--- config.mk ---
export PLATFORM = asap7
export DESIGN_NAME = store_align_queue
export DESIGN_NICKNAME = d
export VERILOG_FILES = /design/src/rtl/store_pkg.sv /design/src/rtl/store_lane_align.sv /design/src/rtl/store_align_queue.sv
export SDC_FILE = /design/constraint.sdc
export NUM_CORES = 1
export LEC_CHECK = 0
export ABC_AREA = 1
export BUFFER_PORTS_ARGS = -buffer_cell BUFx3_ASAP7_75t_R
export CAP_MARGIN = 20
export CORE_MARGIN = 1.2
export CORE_UTILIZATION = 64
export CORNER = WC
export CTS_CLUSTER_SIZE = 40
export DETAILED_ROUTE_END_ITERATION = 7
export PLACE_DENSITY_LB_ADDON = 0.3
export SYNTH_ARGS = -nofsm -noshare
export SYNTH_HDL_FRONTEND = slang
export SYNTH_SLANG_ARGS = --single-unit
--- constraint.sdc ---
# times in ps, capacitances in fF
create_clock -name clk -period 690 [get_ports clk]
set_input_delay 34.5 -clock clk [delete_from_list [all_inputs] [get_ports clk]]
set_output_delay 34.5 -clock clk [all_outputs]
set_load 2 [all_outputs]
--- src/rtl/store_pkg.sv ---
// Shared encodings and helpers for the store alignment queue.
package store_pkg;

    localparam logic [1:0] SZ_BYTE = 2'd0;
    localparam logic [1:0] SZ_HALF = 2'd1;
    localparam logic [1:0] SZ_WORD = 2'd2;

    localparam logic [1:0] MD_NORM = 2'd0;
    localparam logic [1:0] MD_SWL  = 2'd1;
    localparam logic [1:0] MD_SWR  = 2'd2;

    function automatic int lanes(input int data_w);
        return data_w / 8;
    endfunction

endpackage

--- src/rtl/store_lane_align.sv ---
// Combinational store alignment: shifts register data into its byte lanes,
// builds byte enables and flags illegal (misaligned / reserved) requests.
module store_lane_align
    import store_pkg::*;
#(
    parameter int DATA_W = 32,
    localparam int LANES = lanes(DATA_W),
    localparam int OFF_W = $clog2(LANES)
) (
    input  logic [OFF_W-1:0]  addr_lo,
    input  logic [31:0]       data,
    input  logic [1:0]        size,
    input  logic [1:0]        mode,
    output logic [DATA_W-1:0] lane_data,
    output logic [LANES-1:0]  lane_strb,
    output logic              illegal
);

    localparam int NW = DATA_W / 32;

    logic [1:0]  o;
    logic [31:0] d32;
    logic [31:0] dm;
    logic [3:0]  s4;
    logic        w_sel;

    assign o = addr_lo[1:0];

    always_comb begin
        d32     = '0;
        s4      = '0;
        illegal = 1'b0;
        case (mode)
            MD_NORM: begin
                case (size)
                    SZ_BYTE: begin
                        d32 = data << {o, 3'b000};
                        s4  = 4'b0001 << o;
                    end
                    SZ_HALF: begin
                        illegal = o[0];
                        d32     = data << {o, 3'b000};
                        s4      = 4'b0011 << o;
                    end
                    SZ_WORD: begin
                        illegal = (o != 2'd0);
                        d32     = data;
                        s4      = 4'b1111;
                    end
                    default: illegal = 1'b1;
                endcase
            end
            // SWL keeps the upper (o+1) bytes of rt, landing them in the low lanes
            MD_SWL: begin
                d32 = data >> {~o, 3'b000};
                s4  = 4'b1111 >> ~o;
            end
            MD_SWR: begin
                d32 = data << {o, 3'b000};
                s4  = 4'b1111 << o;
            end
            default: illegal = 1'b1;
        endcase
    end

    always_comb begin
        dm = '0;
        for (int i = 0; i < 4; i++) begin
            dm[8*i +: 8] = s4[i] ? d32[8*i +: 8] : 8'h00;
        end
    end

    if (NW > 1) begin : g_wide
        assign w_sel = addr_lo[OFF_W-1];
    end else begin : g_narrow
        assign w_sel = 1'b0;
    end

    for (genvar k = 0; k < NW; k++) begin : g_word
        assign lane_data[32*k +: 32] = (int'(w_sel) == k) ? dm : 32'h0;
        assign lane_strb[4*k +: 4]   = (int'(w_sel) == k) ? s4 : 4'h0;
    end

endmodule

--- src/rtl/store_align_queue.sv ---
// Store queue: aligns incoming register stores to the memory bus and buffers
// them in a DEPTH-entry FIFO; illegal requests are dropped with an ades pulse.
module store_align_queue
    import store_pkg::*;
#(
    parameter int DATA_W = 32,
    parameter int DEPTH  = 4,
    parameter int ADDR_W = 32,
    localparam int LANES = lanes(DATA_W),
    localparam int PTR_W = $clog2(DEPTH),
    localparam int CNT_W = PTR_W + 1
) (
    input  logic              clk,
    input  logic              resetn,
    input  logic              req_valid,
    output logic              req_ready,
    input  logic [ADDR_W-1:0] req_addr,
    input  logic [31:0]       req_data,
    input  logic [1:0]        req_size,
    input  logic [1:0]        req_mode,
    input  logic              flush,
    output logic              out_valid,
    input  logic              out_ready,
    output logic [ADDR_W-1:0] out_addr,
    output logic [DATA_W-1:0] out_data,
    output logic [LANES-1:0]  out_strb,
    output logic              ades,
    output logic [CNT_W-1:0]  count
);

    localparam int OFF_W = $clog2(LANES);
    localparam logic [ADDR_W-1:0] ADDR_MASK = ~ADDR_W'(LANES - 1);

    logic [DATA_W-1:0] al_data;
    logic [LANES-1:0]  al_strb;
    logic              al_illegal;

    logic [ADDR_W-1:0] mem_addr [DEPTH];
    logic [DATA_W-1:0] mem_data [DEPTH];
    logic [LANES-1:0]  mem_strb [DEPTH];

    logic [PTR_W-1:0] wr_ptr;
    logic [PTR_W-1:0] rd_ptr;
    logic             accept;
    logic             push;
    logic             pop;

    store_lane_align #(.DATA_W(DATA_W)) u_align (
        .addr_lo   (req_addr[OFF_W-1:0]),
        .data      (req_data),
        .size      (req_size),
        .mode      (req_mode),
        .lane_data (al_data),
        .lane_strb (al_strb),
        .illegal   (al_illegal)
    );

    assign req_ready = (count != CNT_W'(DEPTH));
    assign out_valid = (count != '0);
    assign accept    = req_valid & req_ready;
    assign push      = accept & ~al_illegal;
    assign pop       = out_valid & out_ready;

    assign out_addr = mem_addr[rd_ptr];
    assign out_data = mem_data[rd_ptr];
    assign out_strb = mem_strb[rd_ptr];

    always_ff @(posedge clk or negedge resetn) begin
        if (!resetn) begin
            wr_ptr <= '0;
            rd_ptr <= '0;
            count  <= '0;
            ades   <= 1'b0;
        end else begin
            // ades reports a consumed illegal request even when flush wins
            ades <= accept & al_illegal;
            if (flush) begin
                wr_ptr <= '0;
                rd_ptr <= '0;
                count  <= '0;
            end else begin
                if (push) wr_ptr <= wr_ptr + 1'b1;
                if (pop)  rd_ptr <= rd_ptr + 1'b1;
                count <= count + CNT_W'(push) - CNT_W'(pop);
            end
        end
    end

    always_ff @(posedge clk) begin
        if (push) begin
            mem_addr[wr_ptr] <= req_addr & ADDR_MASK;
            mem_data[wr_ptr] <= al_data;
            mem_strb[wr_ptr] <= al_strb;
        end
    end

endmodule

; ---- After elaboration in Yosys (flattened, before gate mapping)
; Memories as Yosys holds them, arrays and structs flattened.
; Index checks and enable logic that the tools add are counted.
[op_classes]
n_reduce_logical = 8
n_eq_ne = 5
n_bitwise = 6
shift = 6
mux = 17
add_sub_neg = 4
[ops]
columns = cell, count
row1 = $pmux W32 S3, 1
row2 = $pmux W32 S2, 1
row3 = $mux W8, 4
row4 = $shl A32 B5 Y32, 1
row5 = $shr A32 B5 Y32, 1
row6 = $pmux W4 S3, 2
row7 = $mux W2, 4
row8 = $reduce_bool A2 Y1, 3
row9 = $add A2 B1 Y2 const B, 2
row10 = $and A1 B1 Y1, 4
row11 = $eq A2 B1 Y1 const B, 2
row12 = $eq A2 B2 Y1 const B, 2
row13 = $logic_not A2 Y1, 2
row14 = $reduce_or A2 Y1, 2
row15 = $shl A1 B2 Y4 const A, 1
row16 = $shl A2 B2 Y4 const A, 1
row17 = $shl A4 B2 Y4 const A, 1
row18 = $shr A4 B2 Y4 const A, 1
row19 = $add A3 B1 Y3, 1
row20 = $mux W3, 1
row21 = $ne A3 B3 Y1 const B, 1
row22 = $pmux W1 S3, 1
row23 = $reduce_bool A3 Y1, 1
row24 = $sub A3 B1 Y3, 1
row25 = other kinds (4), 5
[word_totals]
out_inout_bits = 74
in_bits = 73
mem_count = 3
reg_bits = 8
word_cells = 53
ram_bits = 264
[memory_table]
columns = name, words, word_bits, read_ports, rd_clocked_by_memory_dff, wr, line_no
row1 = mem_data, 4, 32, 1, 0, 1, store_align_queue.sv:39  ; logic [DATA_W-1:0] mem_data [DEPTH];
row2 = mem_addr, 4, 30, 1, 0, 1, store_align_queue.sv:38  ; logic [ADDR_W-1:0] mem_addr [DEPTH];
row3 = mem_strb, 4, 4, 1, 0, 1, store_align_queue.sv:40  ; logic [LANES-1:0] mem_strb [DEPTH];

; ---- Depth between registers and ports, before layout
; Gate-level depths: netlist of the first run.
[logic_depth]
depth_word = 8
depth_mapped = 11
mapped_depth_nobuf = 10

; ---- Cells and area by module
; Synthesis of the first run repeated with hierarchy kept, for this count alone.
[hier_totals]
hier_cells = 1578
area_unflattened_um2 = 205.957
[by_module_without_submodules]
columns = mod, cells_each, n_inst, area_per_inst_um2, seq_area_each_um2
row1 = store_align_queue, 1278, 1, 175.776, 80.015
row2 = store_lane_align, 300, 1, 30.181, 0.000

; ---- Worst setup path before layout of the first run
; OpenSTA, ideal clock, no wires.
[synth_path]
kind = register to register
from = register count[1]
to = register count[1]
stages_incl_launch_ff = 10
t_arrival_ps = 458.2
t_required_ps = 652.2
synth_period_minus_slack_ps = 496.0
setup_ps = 37.8
n_path_buf = 0
path_slack_ps = 194.0
path_cell_list = DFFASRHQNx1 > AND2x2 > NAND2x1 > AND2x2 > INVx1 > OAI21x1 > NAND2x1 > AND2x2 > FAx1 > NOR2x1
[synth_between]
elab_chain_cells = 6
elab_cells_between_ends = 8
cone_classes = 2 x add/sub / 1 x eq/ne / 1 x mux / 3 x bitwise / 1 x reduce/logical
[synth_lines]
columns = item, line_no
row1 = "start, declared", store_align_queue.sv:28  ; output logic [CNT_W-1:0] count
row2 = "start signal, assigned", store_align_queue.sv:84  ; count <= count + CNT_W'(push) - CNT_W'(pop);
row3 = $ne A3 B3 Y1, store_align_queue.sv:58  ; assign req_ready = (count != CNT_W'(DEPTH));
row4 = named net req_ready, store_align_queue.sv:16  ; output logic req_ready,
row5 = $and A1 B1 Y1, store_align_queue.sv:60  ; assign accept = req_valid & req_ready;
row6 = $and A1 B1 Y1, store_align_queue.sv:61  ; assign push = accept & ~al_illegal;
row7 = $add A3 B1 Y3, store_align_queue.sv:84
row8 = $sub A3 B1 Y3, store_align_queue.sv:84
row9 = $mux W3, store_align_queue.sv:77  ; if (flush) begin
; The timed path passes the listed nets, and every way through them passes these cells.
; A chain may end at the register's enable or synchronous reset.

; ---- Worst setup path after layout of the first run
[layout_path]
from = register rd_ptr[0]
to = output port out_addr[19]
[layout_between]
elab_chain_cells = 1
[layout_lines]
columns = item, line_no
row1 = "start, declared", store_align_queue.sv:43  ; logic [PTR_W-1:0] rd_ptr;
row2 = "start signal, assigned", store_align_queue.sv:83  ; if (pop) rd_ptr <= rd_ptr + 1'b1;
row3 = $mem_v2 Z4 W30, -
row4 = "end, declared", store_align_queue.sv:24  ; output logic [ADDR_W-1:0] out_addr,
; Every way passes these cells.

==> metrics.yaml, run 1 <==
placed_cells: 1914
antenna_violating_nets_post_route: 0
tightestPinTransition_ps: 263
drive_above_1_share_pct: 23.6
hold_path.class: "in2reg"
fillers: 1657
synth_seq_cells: 272
placed_cell_area_sq_um: 221
cts_htree_levels: 2
die-height_um: 20.7
synthDistinctLibCells: 30
detail_route.iter0.violations: 321
ys_warn_count: 1
synth_top_area_share_pct: 35.9
fmax_ghz: 1.52
vdd_drop_max_mv: 2.45
setup-violations-final: 0
dpl.hpwl_mm: 2.83
critical_path_class: "reg2out"
route.final.wire_length_mm: 4.58
syn_to_final_growth_pct: 12.8
cts_buffers: 35
total_power_mw: 1.83
area_of_the_multi_input_gates_sq_um: 112
numClockSinks: 272
syn_inst: 1739
number_of_global_route_vias_before_repair: 15251
grt_start_max_net_pins: 86
slew_viol_final: 0
power.density_mw_per_mm2: 7580
finalCritPeriodShare_pct: 95.6
num_rows: 67
cts-root-buf: "BUFx4"
finalSetupTns_ps: 0
start_util_pct: 64.9
gr-total-overflow: 0
synth.avg_cell_area_sq_um: 0.123
run_status: "complete, no violations"
syn-cell-area_sq_um: 214
unrepaired_setup_endpoints_after_global_routing: "false"
slew_headroom_pct: 17.7
average_wire_per_standard_cell_um: 2.13
crit_fanout: 85
seq_area_frac_synth_pct: 37.4
fp.dieArea_sq_um: 428
synth_async_sr_flop_share_pct: 2.94
timing.critical_path.to_type: "output pin"
synth_largest_area_cell: "DFFHQNx1"
numPortBuffers: 144
num-nets-final: 2061
max-clock-path-buffers: 3
final_hold_viol_count: 0
timing.max_cap.violations: 0
worst-endpoint-arrival_ps: 625
tritoncts: "done"
synth-main-ff-cell: "DFFHQNx1"
pleak_nw: 2810
sequential_cell_area_sq_um: 80.0
finalWorstPathRequiredPeriod_ps: 659
clk_pin_slew_worst_paths_ps: 22
finalWeightedCongestion: 0.558
worst_skew_pair.late_latency_ps: 135
num_vias: 16102
num_io_pins: 147
timing.critical_path.required_ps: 656
fin_hold_ws_ps: 4.40
finalClockSkew_ps: 11.2
worst_setup_path_start_kind: "flip-flop"
first_pass_grt_wire_length_mm: 7.43
die_w_um: 20.7
fp.coreArea_sq_um: 330
ys_top_cells_by_area: "DFFHQNx1 36%, OAI21x1 20%, AO21x1 18%"
firstDrtPassIters: 4
diode_count: 0
final_design_area_no_fill_sq_um: 242
drc: 0
fin_cells: 2145
post_detailed_route_via_to_cell_ratio: 7.51
grt_usage_pct: 12.9
## cells in the final DEF (no fill, tap or decap)
cell type    instances
AND2x2              37
AND3x1              11
AO21x1             432
AO22x1               9
AOI21x1             16
AOI22x1              8
BUFx10               3
BUFx2              191
BUFx3              151
BUFx4                5
BUFx4f              11
BUFx5               10
BUFx6f               3
BUFx8               32
DFFASRHQNx1          8
DFFHQNx1           264
FAx1                 1
INVx1              188
INVx2                3
INVx3                4
INVx4                2
NAND2x1            126
NAND2x2              2
NAND3x1              6
NOR2x1              86
NOR2x2               3
NOR3x1               1
OA21x2              16
OAI21x1            364
OR3x1                6
TIEHIx1              8
TIELOx1              2
XOR2x2               2
## critical path, stage by stage, from the launching register on
cell and delay (ps):
DFFASRHQNx1 102, BUFx5 108, BUFx4f 118, AO21x1 52, AO21x1 29, NAND2x1 17, BUFx3 31
## state kept, by name (all words and copies together), names as in the netlist
signal    count
mem_data    128
mem_addr    120
mem_strb     16
count         3
rd_ptr        2
wr_ptr        2
ades          1
## final timing paths
| kind | startpoint | endpoint | slack [ps] | depth (start not counted) |
|---|---|---|---|---|
| worst min-delay path | req_data[14] | mem_data[1][14] | 4 | 5 |
| worst max register to register | count[1] | mem_addr[3][16] | 112 | 9 |
| min in group asynchronous | resetn | ades | 13 | 6 |
| worst max-delay path | rd_ptr[0] | out_addr[19] | 31 | 6 |
| max in group asynchronous | resetn | rd_ptr[0] | 650 | 6 |
| worst min register to register | mem_strb[1][3] | mem_strb[1][3] | 92 | 3 |
## metrics by stage
stage,util [%],setup WS [ps]
2_1_floorplan,-,194
6_report,73.2,30.7
3_3_place_gp,66.8,110
4_1_cts,73.2,8.21
5_1_grt,73.2,6.43
3_5_place_dp,66.8,108
## cell usage after synthesis (all sizes together), types with 2 or more instances
library cell / number
NAND3: 6
AND3: 11
OA21: 16
DFFASRHQN: 8
INV: 196
AOI22: 8
NOR2: 89
AOI21: 16
AO21: 432
AO22: 9
OR3: 6
XOR2: 2
NAND2: 128
BUF: 143
OAI21: 364
DFFHQN: 264
AND2: 37
## routing by layer
metal / global-route usage (%) / wire length, um / share of wire [%] / vias up
M6: 0 / 0 / 0 / 0
M7: 0 / 0 / 0 / -
M2: 29.9 / 1580 / 35 / 8580
M5: 2.21 / 105 / 2.3 / 0
M3: 27.7 / 2300 / 50 / 1134
M1: - / - / - / 6268
M4: 2.41 / 581 / 13 / 120
## logic make-up after synthesis
logic type | after synthesis | synth area share [%]
adder cells (fa/ha/maj) | 1 | 0.0953
AND/OR/NAND/NOR | 278 | 11.7
other | 2 | 0.0408
flip-flops | 272 | 37.4
buffers and inverters | 339 | 10.4
XOR/XNOR | 2 | 0.150
AO/OA/AOI/OAI | 845 | 40.2
## final cells by class
type	instances	area share, %
inverter	196	3.64
sequential	272	33.1
tap	134	1.62
multi-input combinational	1126	46.2
clock buffer	60	3.56
clock inverter	1	0.0302
timing repair buffer	346	11.6
tie	10	0.181
## power breakdown
| part | internal, mW | switching, mW | leakage [nW] |
|---|---|---|---|
| clock network | 0.178 | 0.128 | 156 |
| logic | 0.383 | 0.410 | 1830 |
| registers | 0.647 | 0.0833 | 820 |
| total | 1.21 | 0.622 | 2810 |
## what timing repair did
action / CTS / global route
hold buffers: 170 / 0
setup buffers: 0 / 0
gates resized for setup: 0 / 2
endpoints found under the hold margin: 240 / 0
setup endpoints to repair: 0 / 25
Note: power is estimated with default switching activity, not from simulation.
==> run 2, diff against run 1 <==
- SYNTH_HIERARCHICAL: unset -> 1
- SYNTH_MINIMUM_KEEP_SIZE: unset -> 0
==> metrics.yaml, run 2 <==
worst_setup_path_start_kind: "flip-flop"
layout.cells.most_common_list: "386 x NAND2x1, 328 x OAI21x1, 271 x AO21x1, 264 x DFFHQNx1, 182 x BUFx2"
average_wire_per_standard_cell_um: 2.06  # -3.5%
slew_viol_final: 0  # unchanged
p_clk_share_pct: 18.6  # +1.9 points
cts.repair.resized: 0  # unchanged
cts-root-buf: "BUFx4"
ys_top_cells_by_area: "DFFHQNx1 37%, OAI21x1 19%, NAND2x1 16%"
cts_buffers: 34  # -2.9%
largest_register: "mem_data"
drive_above_1_share_pct: 24.1  # +0.44 points
numClockSinks: 272  # unchanged
cts_htree_levels: 2  # unchanged
first_pass_grt_wire_length_mm: 6.73  # -9.5%
share_seq_of_total_power_pct: 45.6  # +5.7 points
finalCritPeriodShare_pct: 89.8  # -5.8 points
post_cts.repair.setup_buffers: 0  # unchanged
syn-cell-area_sq_um: 206  # -3.8%
numPortBuffers: 144  # unchanged
synth_largest_area_cell: "DFFHQNx1"
num_io_pins: 147  # unchanged
pleak_nw: 2780  # -0.78%
fp.dieArea_sq_um: 414  # -3.4%
largestRegisters: "mem_data: 128 flops, mem_addr: 120 flops, mem_strb: 16 flops"
critical-path-max-stage-delay_ps: 118  # about the same
synth-main-ff-cell: "DFFHQNx1"
start_util_pct: 65.7  # +0.78 points
m3WireLength_mm: 2.08  # -9.8%
synth_top_area_share_pct: 37.4  # +1.4 points
final_hold_viol_count: 0  # unchanged
crit_family: "buffers and inverters"
run_status: "complete, no violations"
worst_setup_path_startpoint: "rd_ptr[0]"
cp_cell_sequence: "INVx4 -> BUFx3 -> AO21x1 -> AO21x1 -> NAND2x1 -> BUFx3"
num-nets-final: 1906  # -7.5%
r2r_setup_slack_ps: 146  # +34 ps
grt_start_max_net_pins: 107  # +24%
max-clock-path-buffers: 3  # unchanged
detail_route.wirelength.m2_mm: 1.46  # -8.0%
worst_skew_pair.late_latency_ps: 137  # +2 ps
worst-endpoint-arrival_ps: 585  # -40 ps
number_of_global_route_vias_before_repair: 13755  # -9.8%
worst_r2r_endpoint: "mem_addr[0][1]"
slowest_stage: "DFFASRHQNx1"
power.density_mw_per_mm2: 7190  # -5.2%
power_switching_share_pct: 31.8  # -2.1 points
critical_path.reg2reg.startpoint: "count[1]"
die_w_um: 20.3  # -1.7%
finalWorstSetupSlack_ps: 70.6  # +40.0 ps
detail_route.iter0.violations: 301  # -6.2%
setup-violations-final: 0  # unchanged
yosys.cell_count.top_type: "NAND2x1"
post-route-util_pct: 75.0  # +1.8 points
crit_buf_inv: 3  # unchanged
antenna_violating_nets_post_route: 0  # unchanged
placed_cell_area_sq_um: 214  # -2.9%
cts.hold.buffers_added: 165  # -2.9%
synth_async_sr_flop_share_pct: 2.94  # unchanged
hold_path.class: "in2reg"
fillers: 1543  # -6.9%
tritoncts: "done"
vdd_drop_max_mv: 2.66  # +8.6%
synth_top_cells_by_count: "386 x NAND2x1, 328 x OAI21x1, 271 x AO21x1"
timing.critical_path.required_ps: 656  # about the same
critical_path_class: "reg2out"
syn_to_final_growth_pct: 14.3
switching_power_summed_over_all_nets_mw: 0.539  # -13%
dpl.hpwl_mm: 2.63  # -6.8%
firstDrtPassIters: 4  # unchanged
p_comb_share_pct: 35.8  # -7.6 points
synthDistinctLibCells: 33  # +10%
unrepaired_setup_endpoints_after_global_routing: "false"
seq_area_frac_synth_pct: 38.9  # +1.5 points
fin_hold_ws_ps: 5.75  # +1.35 ps
m4_length_um: 445  # -23%
finalSetupTns_ps: 0  # unchanged
number_of_cells_on_the_worst_reg_to_reg_path: 8  # -1
die-height_um: 20.3  # -1.7%
route.final.wire_length_mm: 4.09  # -11%
worst-path-stages: 6  # unchanged
post-place-ws_ps: 69.6  # -38.4 ps
largest_register_ff_count: 128  # unchanged
drc: 0  # unchanged
syn_inst: 1578  # -9.3%
mostFrequentLayoutCell: "NAND2x1"
crit_fanout: 56  # -34%
post_detailed_route_via_to_cell_ratio: 7.45  # -0.73%
synth_seq_cells: 272  # unchanged
gr-total-overflow: 0  # unchanged
finalClockSkew_ps: 12.0  # +0.738 ps
synth.avg_cell_area_sq_um: 0.131  # +6.0%
num_rows: 65  # -3.0%
num_vias: 14815  # -8.0%
finalWorstPathRequiredPeriod_ps: 619  # -40.0 ps
slew_headroom_pct: 3.38  # -14 points
tightestPinTransition_ps: 309  # +45.8 ps
fmax_ghz: 1.61  # +6.5%
timing.max_cap.violations: 0  # unchanged
grt_usage_pct: 12.1  # -0.75 points
ys_warn_count: 33  # +32
design_internal_power_mw: 1.15  # -4.7%
timing.critical_path.to_type: "output pin"
fp.coreArea_sq_um: 314  # -5.0%
worst_setup_path_endpoint: "out_addr[6]"
finalWeightedCongestion: 0.558  # about the same
diode_count: 0  # unchanged
clk_pin_slew_worst_paths_ps: 23  # about the same
final_design_area_no_fill_sq_um: 235  # -2.6%
[run 2: cell types whose count changed after synthesis, moves of 6 or more]
cell / delta
AO21x1: -161
OA21x2: -10
BUFx4f: +11
AO22x1: -9
AND2x2: -17
BUFx12f: -8
AOI21x1: +24
NOR2x2: +6
INVx1: -156
BUFx2: -21
OAI21x1: -36
NAND2x1: +260
NOR2x1: -47
[run 2: per-stage QoR]
stage | total power [mW] | cells
floorplan | 1.22 | 1586
global placement | 1.37 | 1760
detailed placement | 1.38 | 1760
CTS | 1.70 | 1987
global route | 1.75 | 1988
finish | 1.69 | 1988
[run 2: worst register-to-register path, delay by kind of cell, from the launching register on]
kind / cells / stage delay (ps)
flops: 1 / 125
simple gates: 4 / 221
buf+inv: 2 / 127
compound gates: 2 / 38
[run 2: area by class of cell]
type / count / area (sq um) / area share [%]
clock buffers: 60 / 8.84 / 3.75
clock inverters: 2 / 0.190 / 0.0805
inverters: 42 / 2.13 / 0.905
multi-input cells: 1139 / 113 / 47.9
flip-flops and latches: 272 / 80.0 / 34.0
well taps: 130 / 3.79 / 1.61
tie cells: 10 / 0.437 / 0.186
repair buffers: 333 / 27.1 / 11.5
[run 2: kinds of logic after synthesis]
logic type	share of synthesized area, %
compound gates	33.4
xor+xnor	0.156
fa+ha+maj	0.0991
buf+inv	6.34
flops	38.9
other cells	0.0425
simple gates	21.1
[run 2: how the worst min path moves through the flow]
stage	start	endpoint	slack, ps	cells after the start
after global placement	resetn	ades	32	1
after floorplan	resetn	ades	6	0
after global routing	req_data[3]	mem_data[1][3]	0.7	6
after CTS	req_data[0]	mem_data[1][0]	0.1	6
final	req_data[3]	mem_data[1][3]	6	6
after detailed placement	resetn	ades	32	1
[run 2: power by group through the flow]
stage / registers, mW / logic [mW] / clock network (mW)
6_report: 0.772 / 0.605 / 0.316
5_1_grt: 0.783 / 0.639 / 0.331
4_1_cts: 0.771 / 0.608 / 0.317
3_5_place_dp: 0.785 / 0.594 / 0
3_3_place_gp: 0.781 / 0.587 / 0
2_1_floorplan: 0.771 / 0.448 / 0
[run 2: layer usage]
metal	track usage, %	vias to the layer above	share of wire (%)
M7	0	-	0
M6	0	0	0
M5	2.21	0	2.7
M4	2.62	112	11
M3	25.5	866	51
M2	28.5	8063	36
M1	-	5774	-
==> run 3, diff against run 2 <==
- ABC_AREA: 1 -> unset
==> metrics.yaml, run 3 <==
num-nets-final: 2040  # +7.0%
slowest_stage: "DFFASRHQNx1"
die_w_um: 20.9  # +2.7%
synth.avg_cell_area_sq_um: 0.120  # -7.8%
worst-path-stages: 5  # -1
total_power_mw: 1.55  # -8.6%
numPortBuffers: 144  # unchanged
syn_inst: 1817  # +15%
finalWeightedCongestion: 0.573  # +2.7%
design_internal_power_mw: 1.05  # -8.4%
layout.cells.most_common_list: "273 x INVx1, 264 x AO21x1, 264 x DFFHQNx1, 162 x AO21x2, 148 x BUFx3"
ys_warn_count: 33  # unchanged
finalClockSkew_ps: 9.21  # -2.76 ps
first_pass_grt_wire_length_mm: 7.64  # +14%
crit_fanout: 72  # +29%
post-place-ws_ps: 83.6  # +14.0 ps
largest_register_ff_count: 128  # unchanged
area_of_the_multi_input_gates_sq_um: 107  # -5.3%
r2r_setup_slack_ps: 164  # +18 ps
post_detailed_route_via_to_cell_ratio: 7.89  # +5.8%
ys_top_cells_by_area: "DFFHQNx1 35%, AO21x1 11%, AO21x2 7.6%"
cts-root-buf: "BUFx4"
num_io_pins: 147  # unchanged
final_hold_viol_count: 0  # unchanged
yosys.cell_count.top_type: "INVx1"
finalWorstPathRequiredPeriod_ps: 613  # -6.00 ps
start_util_pct: 65.6  # about the same
crit_buf_inv: 2  # -1
timing.max_cap.violations: 0  # unchanged
number_of_cells_on_the_worst_reg_to_reg_path: 6  # -2
post_cts.repair.setup_buffers: 0  # unchanged
largest_register: "mem_data"
fp.coreArea_sq_um: 333  # +6.2%
num_vias: 16730  # +13%
worst_setup_path_start_kind: "flip-flop"
synth_async_sr_flop_share_pct: 2.94  # unchanged
firstDrtPassIters: 4  # unchanged
share_seq_of_total_power_pct: 42.9  # -2.7 points
clk_pin_slew_worst_paths_ps: 23  # about the same
synth-main-ff-cell: "DFFHQNx1"
antenna_violating_nets_post_route: 0  # unchanged
fp.dieArea_sq_um: 436  # +5.4%
cp_cell_sequence: "BUFx5 -> NOR2x1 -> AO21x1 -> AO21x1 -> BUFx3"
tritoncts: "done"
p_clk_share_pct: 18.7  # about the same
worst_r2r_endpoint: "mem_addr[3][1]"
slew_viol_final: 0  # unchanged
worst-endpoint-arrival_ps: 579  # -6 ps
finalCritPeriodShare_pct: 88.9  # -0.87 points
timing.critical_path.required_ps: 656  # about the same
finalSetupTns_ps: 0  # unchanged
worst_skew_pair.late_latency_ps: 134  # -3 ps
grt_start_max_net_pins: 81  # -24%
fmax_ghz: 1.63  # +0.98%
synthDistinctLibCells: 40  # +21%
detail_route.iter0.violations: 435  # +45%
critical_path_class: "reg2out"
synth_top_area_share_pct: 35.2  # -2.2 points
grt_usage_pct: 13.3  # +1.1 points
pleak_nw: 3040  # +9.1%
max-clock-path-buffers: 3  # unchanged
cts_buffers: 34  # unchanged
die-height_um: 20.9  # +2.7%
worst_setup_path_startpoint: "rd_ptr[0]"
average_wire_per_standard_cell_um: 2.32  # +13%
largestRegisters: "mem_data: 128 flops, mem_addr: 120 flops, mem_strb: 16 flops"
dpl.hpwl_mm: 2.86  # +8.6%
seq_area_frac_synth_pct: 36.6  # -2.3 points
worst_setup_path_endpoint: "out_data[15]"
syn-cell-area_sq_um: 219  # +6.2%
cts.repair.resized: 0  # unchanged
unrepaired_setup_endpoints_after_global_routing: "false"
sequential_cell_area_sq_um: 80.0  # unchanged
switching_power_summed_over_all_nets_mw: 0.490  # -9.0%
crit_family: "buffers and inverters"
synth_top_cells_by_count: "274 x INVx1, 264 x AO21x1, 264 x DFFHQNx1"
critical_path.reg2reg.startpoint: "count[1]"
timing.critical_path.to_type: "output pin"
hold_path.class: "in2reg"
fillers: 1674  # +8.5%
slew_headroom_pct: 23.5  # +20 points
p_comb_share_pct: 38.4  # +2.6 points
route.final.wire_length_mm: 4.91  # +20%
diode_count: 0  # unchanged
finalWorstSetupSlack_ps: 76.6  # +6.00 ps
gr-total-overflow: 0  # unchanged
run_status: "complete, no violations"
syn_to_final_growth_pct: 7.76
num_rows: 67  # +3.1%
vdd_drop_max_mv: 2.44  # -8.2%
power.density_mw_per_mm2: 6570  # -8.7%
critical-path-top-cell-by-count: "AO21x1"
synth_seq_cells: 272  # unchanged
synth_largest_area_cell: "DFFHQNx1"
drc: 0  # unchanged
numClockSinks: 272  # unchanged
critical-path-max-stage-delay_ps: 122  # +4 ps
cts_htree_levels: 2  # unchanged
drive_above_1_share_pct: 35.0  # +11 points
mostFrequentLayoutCell: "INVx1"
power_switching_share_pct: 31.7  # -0.16 points
tightestPinTransition_ps: 245  # -64.5 ps
cts.hold.buffers_added: 115  # -30%
number_of_global_route_vias_before_repair: 15068  # +9.5%
setup-violations-final: 0  # unchanged
==> run 3: cell count changes after synthesis, sizes merged, moves of 65 or more <==
cell,change
AND4,+133
NAND2,-322
AO21,+155
OA211,+88
OAI21,-326
INV,+237
AND3,+65
==> run 3: layer usage <==
layer	vias to the layer above	global-route usage, %	routed length, um
M7	-	0	0
M2	8784	30.4	1630
M5	0	2.60	143
M3	1354	28.4	2450
M4	141	2.66	686
M6	0	0	0
M1	6451	-	-
==> run 3: cells by family after synthesis <==
kind of cell	after synthesis	share of synthesized area, %
DFF	272	36.6
and+or+nand+nor	409	17.5
AOI/OAI and AO/OA	664	30.9
other	2	0.0400
buffers and inverters	464	14.5
xor gates and xnor gates	5	0.367
adders and majority gates	1	0.0934
==> run 3: worst reg2reg max path, stage delays in order (launching register included) <==
cell         delay [ps]
DFFASRHQNx1         137
NAND2x1              40
OA211x2              76
BUFx3               128
AOI21x1              60
AO21x2               47
BUFx2                31
==> run 3: how the worst min path moves through the flow <==
stage | startpoint | to | slack [ps] | depth (start not counted)
after CTS | req_data[31] | mem_data[3][31] | 2 | 4
after detailed placement | resetn | count[2] | 32 | 1
final | req_data[15] | mem_data[3][15] | 7 | 4
after global placement | resetn | wr_ptr[0] | 32 | 1
after floorplan | resetn | ades | 6 | 0
after global routing | req_addr[4] | mem_addr[0][2] | 0.1 | 5
==> run 3: per-stage QoR <==
stage	instances	utilization, %	instance area, sq um	hold WS, ps
2_1_floorplan	1825	-	219	6.25
3_3_place_gp	1948	65.8	219	31.7
3_5_place_dp	1948	65.8	219	31.8
4_1_cts	2120	70.7	236	2.01
5_1_grt	2121	70.7	236	0.106
6_report	2121	70.7	236	7.04
==> run 3: cell type report <==
class | instances | area share, %
clock buffer | 56 | 3.34
clock inverter | 1 | 0.0309
inverter | 279 | 5.25
multi-input combinational | 1079 | 45.3
sequential | 272 | 34.0
tap | 134 | 1.66
tie | 10 | 0.186
timing repair buffer | 290 | 10.3
==> run 3: power groups by stage <==
stage / Clock, mW / Combinational [mW] / Sequential (mW)
after floorplan: 0 / 0.479 / 0.668
after global placement: 0 / 0.566 / 0.675
after detailed placement: 0 / 0.573 / 0.677
after CTS: 0.288 / 0.593 / 0.664
after global routing: 0.301 / 0.624 / 0.671
final: 0.289 / 0.594 / 0.664
